## config.mk

```make
export PLATFORM = asap7
export DESIGN_NAME = fc2_output_decoder
export DESIGN_NICKNAME = d
export VERILOG_FILES = /design/src/rtl/snn_pkg.sv /design/src/rtl/fc2_output_decoder.sv
export SDC_FILE = /design/constraint.sdc
export NUM_CORES = 1
export LEC_CHECK = 0
export ABC_AREA = 1
export BUFFER_PORTS_ARGS = -buffer_cell BUFx3_ASAP7_75t_R
export CAP_MARGIN = 20
export CORE_MARGIN = 1.5
export CORE_UTILIZATION = 60
export CORNER = BC
export DETAILED_ROUTE_END_ITERATION = 8
export GPL_TIMING_DRIVEN = 1
export HOLD_SLACK_MARGIN = 5.0
export PLACE_DENSITY_LB_ADDON = 0.05
export SYNTH_ARGS = -nofsm -noshare
export SYNTH_HDL_FRONTEND = slang
export SYNTH_SLANG_ARGS = --single-unit
```

## constraint.sdc

```tcl
# times in ps, capacitances in fF
create_clock -name clk -period 490 [get_ports clk]
set_clock_uncertainty 10 [all_clocks]
set_input_delay 0 -clock clk [delete_from_list [all_inputs] [get_ports clk]]
set_output_delay 0 -clock clk [all_outputs]
set_load 0.5 [all_outputs]
```

## src/rtl/snn_pkg.sv

```systemverilog
// Shared definitions for the SNN datapath: FC2 fixed-point format defaults and
// the state encoding of the output decoder.
package snn_pkg;

    localparam int FC2_WIDTH = 24;
    localparam int FC2_FRAC  = 17;

    typedef enum logic [1:0] {
        IDLE  = 2'd0,
        ACCUM = 2'd1,
        SCAN  = 2'd2,
        DONE  = 2'd3
    } dec_state_t;

endpackage

```

## src/rtl/fc2_output_decoder.sv

```systemverilog
// Accumulates FC2 outputs over all timesteps of a frame, then scans the
// accumulators one per cycle to pick the winning class (ties go to the lowest index).
module fc2_output_decoder
    import snn_pkg::*;
#(
    parameter int WIDTH     = FC2_WIDTH,
    parameter int FRAC      = FC2_FRAC,
    parameter int NODES     = 10,
    parameter int TIMESTEPS = 8
) (
    input  logic                                        clk,
    input  logic                                        reset,
    input  logic                                        start,
    input  logic                                        in_valid,
    input  logic signed [WIDTH-1:0]                     fc_in [0:NODES-1],
    output logic                                        busy,
    output logic                                        done,
    output logic [$clog2(NODES)-1:0]                    class_id,
    output logic signed [WIDTH+$clog2(TIMESTEPS)-1:0]   class_score
);

    localparam int ACC_W  = WIDTH + $clog2(TIMESTEPS);
    localparam int IDX_W  = $clog2(NODES);
    localparam int STEP_W = $clog2(TIMESTEPS + 1);

    localparam logic [STEP_W-1:0] LAST_STEP = STEP_W'(TIMESTEPS - 1);
    localparam logic [IDX_W-1:0]  LAST_IDX  = IDX_W'(NODES - 1);

    // FRAC only documents the Q format; a format without integer bits is a configuration error.
    if (FRAC >= WIDTH || TIMESTEPS < 2 || NODES < 2) begin : g_param_check
        $error("fc2_output_decoder: illegal parameter combination");
    end

    dec_state_t               state;
    logic signed [ACC_W-1:0]  acc [0:NODES-1];
    logic [STEP_W-1:0]        step_cnt;
    logic [IDX_W-1:0]         scan_idx;
    logic [IDX_W-1:0]         best_idx;
    logic signed [ACC_W-1:0]  best;
    logic signed [ACC_W-1:0]  cand;
    logic signed [ACC_W-1:0]  seed;
    logic                     cand_wins;

    // The seed uses acc[0] including the final sample, since it lands on the same edge.
    always_comb begin
        cand      = acc[scan_idx];
        seed      = acc[0] + ACC_W'(fc_in[0]);
        cand_wins = (cand > best);
    end

    assign busy = (state != IDLE);
    assign done = (state == DONE);

    always_ff @(posedge clk or negedge reset) begin
        if (!reset) begin
            state       <= IDLE;
            step_cnt    <= '0;
            scan_idx    <= '0;
            best_idx    <= '0;
            best        <= '0;
            class_id    <= '0;
            class_score <= '0;
            for (int i = 0; i < NODES; i++) begin
                acc[i] <= '0;
            end
        end else if (start) begin
            state    <= ACCUM;
            step_cnt <= '0;
            for (int i = 0; i < NODES; i++) begin
                acc[i] <= '0;
            end
        end else begin
            case (state)
                ACCUM: begin
                    if (in_valid) begin
                        for (int i = 0; i < NODES; i++) begin
                            acc[i] <= acc[i] + ACC_W'(fc_in[i]);
                        end
                        step_cnt <= step_cnt + 1'b1;
                        if (step_cnt == LAST_STEP) begin
                            state    <= SCAN;
                            scan_idx <= '0;
                            best     <= seed;
                            best_idx <= '0;
                        end
                    end
                end
                SCAN: begin
                    if (cand_wins) begin
                        best     <= cand;
                        best_idx <= scan_idx;
                    end
                    // The last comparison is folded straight into the published result.
                    if (scan_idx == LAST_IDX) begin
                        state       <= DONE;
                        class_id    <= cand_wins ? scan_idx : best_idx;
                        class_score <= cand_wins ? cand : best;
                    end else begin
                        scan_idx <= scan_idx + 1'b1;
                    end
                end
                DONE: begin
                    state <= IDLE;
                end
                default: begin
                    state <= IDLE;
                end
            endcase
        end
    end

endmodule

```

==> results of run 1 <==
cell families (layout without fill, tap and decap cells):
family,after synthesis,count (layout)
xor gates and xnor gates,273,273
AOI/OAI and AO/OA,1409,1409
and+or+nand+nor,1401,1401
other,1,342
adders and majority gates,34,34
DFF,342,342
buffers and inverters,814,2410
per-layer routing:
layer / up-vias / GRT usage (%) / part of all wire, %
M7: - / 0 / 0
M6: 0 / 0 / 0
M2: 25400 / 39.0 / 32
M5: 2 / 2.35 / 2.7
M3: 3982 / 34.4 / 49
M4: 356 / 4.46 / 16
M1: 17500 / - / -
timing repair:
action                                 in CTS  in global routing
setup endpoints to repair                   0                  0
hold buffers                             1025                360
endpoints found under the hold margin     618                189
stage by stage:
stage          power, W  hold slack, ps  worst slack (ps)  std cells  utilization [%]
5_1_grt         0.00720            3.59              26.5       6479             77.9
2_1_floorplan   0.00496           -26.9               139       4615                -
4_1_cts         0.00674           -50.0              54.1       6119             74.7
3_3_place_gp    0.00537            10.0              65.0       5054             64.7
6_report        0.00701            5.30              28.0       6479             77.9
3_5_place_dp    0.00541            9.92              60.7       5054             64.7
sequential cells by signal, indices dropped and copies added, names as in the netlist:
| name | cells |
|---|---|
| acc | 270 |
| best | 27 |
| class_score | 27 |
| best_idx | 4 |
| class_id | 4 |
| scan_idx | 4 |
| step_cnt | 4 |
| state | 2 |
final timing paths:
path	startpoint	end	slack (ps)	cells past startpoint
setup / recovery	scan_idx[0]	best[0]	28	17
hold / removal	fc_in[21]	acc[23]	5	10
setup reg to reg	scan_idx[0]	best[0]	28	17
hold reg to reg	best_idx[2]	best_idx[2]	32	1
max in group asynchronous	reset	acc[126]	283	9
min in group asynchronous	reset	acc[29]	13	8
synthesized netlist by cell type (18+ instances only):
cell type	count
AND2x2	363
AND3x1	57
AO21x1	377
AO221x1	32
AO22x1	35
AO32x1	118
AOI21x1	295
AOI22x1	32
BUFx2	89
BUFx6f	18
DFFASRHQNx1	342
INVx1	657
MAJx2	24
NAND2x1	481
NOR2x1	370
OA21x2	163
OAI21x1	244
OAI22x1	86
OR2x2	73
XNOR2x2	196
XOR2x2	76
power groups by stage:
| stage | sequential [W] | clock [W] | combinational, W |
|---|---|---|---|
| 2_1_floorplan | 0.00127 | 0 | 0.00369 |
| 3_3_place_gp | 0.00134 | 0 | 0.00404 |
| 3_5_place_dp | 0.00134 | 0 | 0.00407 |
| 4_1_cts | 0.00132 | 0.000907 | 0.00451 |
| 5_1_grt | 0.00134 | 0.000937 | 0.00493 |
| 6_report | 0.00133 | 0.000909 | 0.00477 |
area by class of cell:
class / instances / area share (%)
multi-input combinational: 3117 / 50.8
timing repair buffer: 1707 / 19.9
sequential: 342 / 19.8
inverter: 663 / 4.48
tie: 342 / 2.29
tap: 268 / 1.20
clock buffer: 28 / 1.18
clock inverter: 12 / 0.216
cell usage in the layout (no fill, tap or decap), drive strengths merged, types with 163 or more instances in the layout:
cell type and instances:
DFFASRHQN 342, XNOR2 196, AOI21 295, OAI21 244
AND2 364, OA21 163, NAND2 494, INV 674
BUF 1735, NOR2 376, AO21 377, TIEHI 342
worst max-delay path, stage by stage (launching register included):
cell and delay, ps:
DFFASRHQNx1 68, BUFx6f 49, NAND2x1 32, AO21x1 19, AOI21x1 10, AOI21x1 27, XOR2x2 29, NAND2x1 13
NOR2x1 16, NAND2x1 15, NOR2x2 13, AOI21x1 15, OAI21x1 13, BUFx3 24, NAND2x1 14, OAI21x1 16
OAI21x1 11, BUFx2 15
==> results.cfg, run 1 <==
[clock_tree]
cts_buffers = 22
cts-root-buf = BUFx8
cts_setup_buffers = 0
clock-sinks = 342
cts_tree = done
clk_latency_ps = 80
cts_max_path_buffers = 3
htreeDepth = 1
path_clk_slew_ps = 25

[logic_synthesis]
synth-seq-cells = 342
yosys.area_share.adder_pct = 1.02
syn_area_per_cell_um2 = 0.119
yosysSeqAreaShare_pct = 25.5
syn_inst = 4274
yosys.area.top_type_share_pct = 25.5
ys_warn_count = 1
synth-xor-area-share_pct = 8.63
synth_cell_type_count = 48
synthTopCellsByArea = DFFASRHQNx1, NAND2x1, AOI21x1
yosys.area_share.simple_pct = 24.7
synth_compound_area_share_pct = 31.0
synth_area_um2 = 508
synth_comb_area_leader = compound AO/OA/AOI/OAI gates
async_reset_ff_share_pct = 100
synth_flop_cell = DFFASRHQNx1
synth_top_area_cell = DFFASRHQNx1

[floorplan]
die_w_um = 32.1
die_area_um2 = 1030
ios = 277
dieHeight_um = 32.1
rows = 107
core-area_um2 = 839
initial_utilization_pct = 60.5

[cells_and_area]
fin_nets = 6449
drive_above_1_share_pct = 43.1
antennaDiodeCount = 0
register_area_um2 = 130
areaGrowthSynthToFinish_pct = 28.8
fillers = 4211
multi_input_area_um2 = 332
design_area_um2 = 654

[power]
switching_power_w = 0.00334
leakagePower_nw = 399
pwr-share-clk_pct = 13.0
p_sw_share_pct = 47.7
p_int_w = 0.00367
power.density_nw_per_um2 = 10700
combPwrFrac_pct = 68.1
peakVddDrop_v = 0.00734
seqPwrFrac_pct = 19.0

[grt]
grt_first_pass_wirelength_um = 21800
grt_pass1_vias = 40700
grt_usage_pct = 16.5
overflow = 0
grt_max_degree = 103

[route]
wl_per_cell_um = 2.39
m2_length_um = 5030
routed_wl_um = 15500
route.m4.wl_um = 2410
m3WireLength_um = 7640
drt-pass1-iter-count = 7
drcViolationCount = 0
vias = 47300
via_per_inst = 7.30
drtAntennaViolNets = 0
first_iter_violations = 879

[timing]
setup_viol = 0
max_freq_mhz = 2160
period_needed_ps = 462
slew_headroom_pct = 25.0
slew_violations = 0
post-route-period-util_pct = 94.3
max_slew.worst_pin.slew_ps = 240
hold_viol_final = 0
setup_tns_ps = 0
rsz0062_at_grt = false

[job]
drv_cap = 0

[placed_design]
hpwl_um = 10900
portBuffers = 276
place_area_um2 = 543
gp_congestion = 0.643

[worst_setup_path]
critPathRequiredTime_ps = 538
critical_path.endpoint_type = flip-flop
start_kind = flip-flop
cp_max_fo = 89
critPathArrivalTime_ps = 510
path_class = flip-flop to flip-flop

[min_path]
min_path_type = primary input to flip-flop

[outcome]
outcome = complete, no violations
Note: power is estimated with default switching activity, not from simulation.
==> run 2: changes to the inputs <==
--- a/config.mk
+++ b/config.mk
@@ -15,6 +15,7 @@
 export GPL_TIMING_DRIVEN = 1
 export HOLD_SLACK_MARGIN = 5.0
 export PLACE_DENSITY_LB_ADDON = 0.05
+export SETUP_SLACK_MARGIN = 50.0
 export SYNTH_ARGS = -nofsm -noshare
 export SYNTH_HDL_FRONTEND = slang
 export SYNTH_SLANG_ARGS = --single-unit
==> run 2 against run 1 <==
Global-route usage stayed put. Non-clock buffer count increased by 3. Via count barely moved. Critical endpoint unchanged. Largest power group unchanged.
==> results.cfg, run 2 (same netlist as run 1, synthesis figures left out) <==
[outcome]
outcome = complete, no violations

[cells_and_area]
register_area_um2 = 130
reg.largest.list = acc (270), best (27), class_score (27)
drive_above_1_share_pct = 43.2
final_cell_mix = BUFx2, INVx1, NAND2x1
fin_nets = 6452
layout_commonest_cell = BUFx2
multi_input_area_um2 = 332
areaGrowthSynthToFinish_pct = 28.8
fillers = 4211
fin_cells = 6482
antennaDiodeCount = 0
largest_reg_flops = 270
regMostFlops = acc

[grt]
grt_pass1_vias = 40700
overflow = 0
grt_usage_pct = 16.5
grt_max_degree = 103
grt_first_pass_wirelength_um = 21800

[worst_setup_path]
slowest_delay_ps = 48
path_class = flip-flop to flip-flop
crit_path_frequent_cell = NAND2x1
crit_buf_inv = 4
slowest_stage = DFFASRHQNx1
crit_family = compound AO/OA/AOI/OAI gates
cp_max_fo = 89
reg2reg_from = scan_idx[0]
critPathArrivalTime_ps = 489
rr_worst_depth = 18
cp_cell_sequence = BUFx6f -> BUFx10 -> NAND2x1 -> AO21x1 -> AOI21x1 -> AOI21x1 -> XOR2x2 -> NAND2x1 -> NOR2x1 -> NAND2x1 -> NOR2x2 -> AOI21x1 -> OAI21x1 -> BUFx3 -> NAND2x1 -> OAI21x1 -> OAI21x1 -> BUFx2
critical_path.endpoint_type = flip-flop
critPathRequiredTime_ps = 539
r2r_slack_ps = 50
r2r-end = best[0]
start_kind = flip-flop

[clock_tree]
cts-root-buf = BUFx8
clk_latency_ps = 81
cts_max_path_buffers = 3
cts_tree = done
cts_buffers = 22
path_clk_slew_ps = 26
htreeDepth = 1
clock-sinks = 342

[power]
leakagePower_nw = 399
power.density_nw_per_um2 = 10700
combPwrFrac_pct = 68.2
peakVddDrop_v = 0.00737
switching_power_w = 0.00334
p_total_w = 0.00702
seqPwrFrac_pct = 18.9
p_int_w = 0.00367
pwr-share-clk_pct = 12.9
p_sw_share_pct = 47.7

[timing]
max_slew.worst_pin.slew_ps = 251
post-route-period-util_pct = 89.9
setup_viol = 0
setup_tns_ps = 0
max_freq_mhz = 2270
rsz0062_at_grt = false
setup_ws_ps = 49.6
slew_headroom_pct = 21.6
hold_viol_final = 0
period_needed_ps = 440
slew_violations = 0
hold_ws_ps = 4.26

[route]
routed_wl_um = 15500
via_per_inst = 7.29
drcViolationCount = 0
drtAntennaViolNets = 0
first_iter_violations = 930
vias = 47200
wl_per_cell_um = 2.39
drt-pass1-iter-count = 4

[floorplan]
die_area_um2 = 1030
ios = 277
rows = 107
die_w_um = 32.1
initial_utilization_pct = 60.5
core-area_um2 = 839
dieHeight_um = 32.1

[min_path]
holdPathStages = 10
worstHoldEndpoint = acc[23]
hold_start = fc_in[21]
min_path_type = primary input to flip-flop

[placed_design]
pre_cts_ws_ps = 60.7
portBuffers = 276
hpwl_um = 10900
gp_congestion = 0.643
dp_cells = 5054

[job]
drv_cap = 0
==> run 2: changes by cell type in the layout (fill, tap and decap cells not counted) <==
cell,before,now
BUFx10,0,1
BUFx3,303,304
BUFx4f,0,1
INVx3,5,4
INVx4,3,4
==> run 2: timing repair <==
item                                     CTS  global route
setup buffers                              0             3
endpoints found under the setup margin     0            57
endpoints found under the hold margin    618           189
hold buffers                            1025           360
==> run 2: worst register-to-register path, stage delays in order, from the launching register on <==
cell	delay (ps)
DFFASRHQNx1	48
BUFx6f	21
BUFx10	31
NAND2x1	64
AO21x1	19
AOI21x1	11
AOI21x1	28
XOR2x2	30
NAND2x1	13
NOR2x1	16
NAND2x1	15
NOR2x2	13
AOI21x1	15
OAI21x1	13
BUFx3	24
NAND2x1	15
OAI21x1	16
OAI21x1	11
BUFx2	15
==> run 2: per-layer routing <==
metal / track usage (%) / up-vias / wire length (um)
M4: 4.46 / 385 / 2410
M7: 0 / - / 0
M5: 2.35 / 2 / 435
M6: 0 / 0 / 0
M3: 34.4 / 3996 / 7620
M2: 39.0 / 25300 / 5030
M1: - / 17500 / -
==> run 2: per-stage QoR <==
stage               area, um2  utilization (%)
global route              654             77.9
global placement          543             64.7
CTS                       627             74.7
detailed placement        543             64.7
finish                    654             77.9
floorplan                 522                -
==> run 2: power groups by stage <==
stage / registers, W / clock network, W / logic, W
floorplan: 0.00127 / 0 / 0.00369
global placement: 0.00134 / 0 / 0.00404
detailed placement: 0.00134 / 0 / 0.00407
CTS: 0.00132 / 0.000907 / 0.00451
global route: 0.00133 / 0.000937 / 0.00494
finish: 0.00133 / 0.000908 / 0.00478
==> run 2: how the worst max path moves through the flow <==
stage,from,end,cells past startpoint
after detailed placement,scan_idx[0],best[1],18
after floorplan,scan_idx[0],class_score[25],18
after global placement,scan_idx[0],class_score[1],16
final,scan_idx[0],best[0],18
after global routing,scan_idx[0],best[0],18
after CTS,scan_idx[0],best[0],19
==> run 2: layout make-up <==
class / count / share of cell area, %
Clock inverter: 12 / 0.216
Timing Repair Buffer: 1710 / 20.0
Multi-Input combinational cell: 3117 / 50.8
Inverter: 663 / 4.48
Tap cell: 268 / 1.20
Clock buffer: 28 / 1.18
Tie cell: 342 / 2.29
Sequential cell: 342 / 19.8
==> run 3: changes to the inputs <==
--- a/config.mk
+++ b/config.mk
@@ -8,8 +8,10 @@
 export ABC_AREA = 1
 export BUFFER_PORTS_ARGS = -buffer_cell BUFx3_ASAP7_75t_R
 export CAP_MARGIN = 20
+export CELL_PAD_IN_SITES_DETAIL_PLACEMENT = 0
+export CELL_PAD_IN_SITES_GLOBAL_PLACEMENT = 1
 export CORE_MARGIN = 1.5
-export CORE_UTILIZATION = 60
+export CORE_UTILIZATION = 53
 export CORNER = BC
 export DETAILED_ROUTE_END_ITERATION = 8
 export GPL_TIMING_DRIVEN = 1
==> run 3 against run 2 <==
Maximum frequency increased by 0.56%. Global-route usage shrank 1.1 points. Worst setup slack improved by 2.5 ps. Critical endpoint is now best_idx[2]. Largest power group unchanged.
==> results.cfg, run 3 (same netlist as run 1, synthesis figures left out) <==
[route]
drcViolationCount = 0
drtAntennaViolNets = 0
first_iter_violations = 809
vias = 46700
wl_per_cell_um = 2.41
drt-pass1-iter-count = 4
routed_wl_um = 15700
via_per_inst = 7.16

[power]
leakagePower_nw = 402
p_int_w = 0.00372
combPwrFrac_pct = 68.4
power.density_nw_per_um2 = 10800
pwr-share-clk_pct = 12.9
switching_power_w = 0.00334
peakVddDrop_v = 0.00460
seqPwrFrac_pct = 18.7
p_sw_share_pct = 47.3

[timing]
post-route-period-util_pct = 89.4
period_needed_ps = 438
max_freq_mhz = 2280
rsz0062_at_grt = true
setup_viol = 0
hold_viol_final = 0
max_slew.worst_pin.slew_ps = 209
slew_headroom_pct = 34.8
slew_violations = 0
setup_ws_ps = 52.0
setup_tns_ps = 0

[worst_setup_path]
slowest_delay_ps = 43
critical_path.endpoint_type = flip-flop
r2r-end = best_idx[2]
critPathRequiredTime_ps = 542
start_kind = flip-flop
r2r_slack_ps = 52
rr_worst_depth = 17
critPathArrivalTime_ps = 490
cp_max_fo = 133
path_class = flip-flop to flip-flop
startpoint = scan_idx[0]
cp_cell_sequence = BUFx6f -> BUFx24 -> AOI21x1 -> AOI21x1 -> AOI21x1 -> AOI21x1 -> XOR2x2 -> NOR2x1 -> NAND2x1 -> NOR2x1 -> NAND2x1 -> OAI21x1 -> AOI21x1 -> BUFx5 -> NAND2x1 -> NAND2x1 -> OAI22x1
crit_path_frequent_cell = AOI21x1
slowest_stage = DFFASRHQNx1
reg2reg_from = scan_idx[0]

[cells_and_area]
design_area_um2 = 657
layout_commonest_cell = BUFx2
drive_above_1_share_pct = 43.4
fin_cells = 6517
reg.largest.list = acc (270), best (27), class_score (27)
areaGrowthSynthToFinish_pct = 29.4
regMostFlops = acc
final_cell_mix = BUFx2, INVx1, NAND2x1
antennaDiodeCount = 0
fin_nets = 6469
fillers = 5612
largest_reg_flops = 270

[min_path]
holdPathStages = 10
min_path_type = primary input to flip-flop
worstHoldEndpoint = acc[158]
hold_start = fc_in[140]

[placed_design]
portBuffers = 276
dp_cells = 5074
pre_cts_ws_ps = 49.7
hpwl_um = 11400
place_area_um2 = 544
gp_congestion = 0.627

[clock_tree]
htreeDepth = 1
path_clk_slew_ps = 15
clk_latency_ps = 77
cts_tree = done
cts_max_path_buffers = 3
cts_buffers = 22
clock-sinks = 342
cts-root-buf = BUFx8

[floorplan]
dieHeight_um = 33.9
ios = 277
initial_utilization_pct = 53.4
rows = 114
core-area_um2 = 951
die_w_um = 33.9
die_area_um2 = 1150

[grt]
grt_usage_pct = 15.4
grt_max_degree = 134
grt_pass1_vias = 40100
overflow = 0
grt_first_pass_wirelength_um = 22400

[job]
drv_cap = 0

[outcome]
outcome = complete, no violations
[run 3: layer usage]
metal  GRT usage (%)  wire length (um)  vias to the layer above
M5              2.35               383                        4
M3              31.0              7570                     3200
M6                 0                 0                        0
M4              4.60              2120                      268
M1                 -                 -                    17600
M7                 0                 0                        -
M2              37.1              5610                    25600
[run 3: worst max path at each step]
stage / end / slack (ps)
global route: best_idx[2] / 50
detailed placement: best[1] / 50
global placement: best[15] / 55
CTS: best[1] / 67
floorplan: class_score[25] / 139
finish: best_idx[2] / 52
[run 3: area by class of cell]
| class | count | area, um2 | area share, % |
|---|---|---|---|
| multi-input combinational | 3117 | 333 | 50.7 |
| timing repair buffer | 1727 | 133 | 20.2 |
| sequential | 342 | 130 | 19.7 |
| inverter | 663 | 29.3 | 4.46 |
| tie | 342 | 15.0 | 2.28 |
| tap | 286 | 8.34 | 1.27 |
| clock buffer | 28 | 7.89 | 1.20 |
| clock inverter | 12 | 0.977 | 0.149 |
[run 3: through the flow]
stage	power [W]	util, %	hold slack [ps]
2_1_floorplan	0.00496	-	-26.9
3_3_place_gp	0.00540	57.2	-3.65
3_5_place_dp	0.00542	57.2	0.0534
4_1_cts	0.00675	66.1	-51.9
5_1_grt	0.00728	69.1	4.70
6_report	0.00706	69.1	4.82
[run 3: power groups by stage]
| stage | Clock, W | Sequential [W] | Combinational (W) |
|---|---|---|---|
| 3_5_place_dp | 0 | 0.00134 | 0.00408 |
| 4_1_cts | 0.000907 | 0.00132 | 0.00453 |
| 6_report | 0.000910 | 0.00132 | 0.00483 |
| 3_3_place_gp | 0 | 0.00134 | 0.00406 |
| 5_1_grt | 0.000940 | 0.00133 | 0.00501 |
| 2_1_floorplan | 0 | 0.00127 | 0.00369 |
[run 3: repair_timing]
| action | 4_1_cts | 5_1_grt |
|---|---|---|
| setup buffers | 1 | 9 |
| pin swaps | 0 | 12 |
| cloned | 0 | 2 |
| setup endpoints to repair | 14 | 54 |
| hold buffers | 1027 | 363 |
| hold endpoints to repair | 645 | 186 |
[run 3: critical path, delay by kind of cell, from the launching register on]
kind | cells | cell delay (ps)
compound gates | 7 | 129
flops | 1 | 43
buf+inv | 3 | 79
simple gates | 6 | 80
xor+xnor | 1 | 31
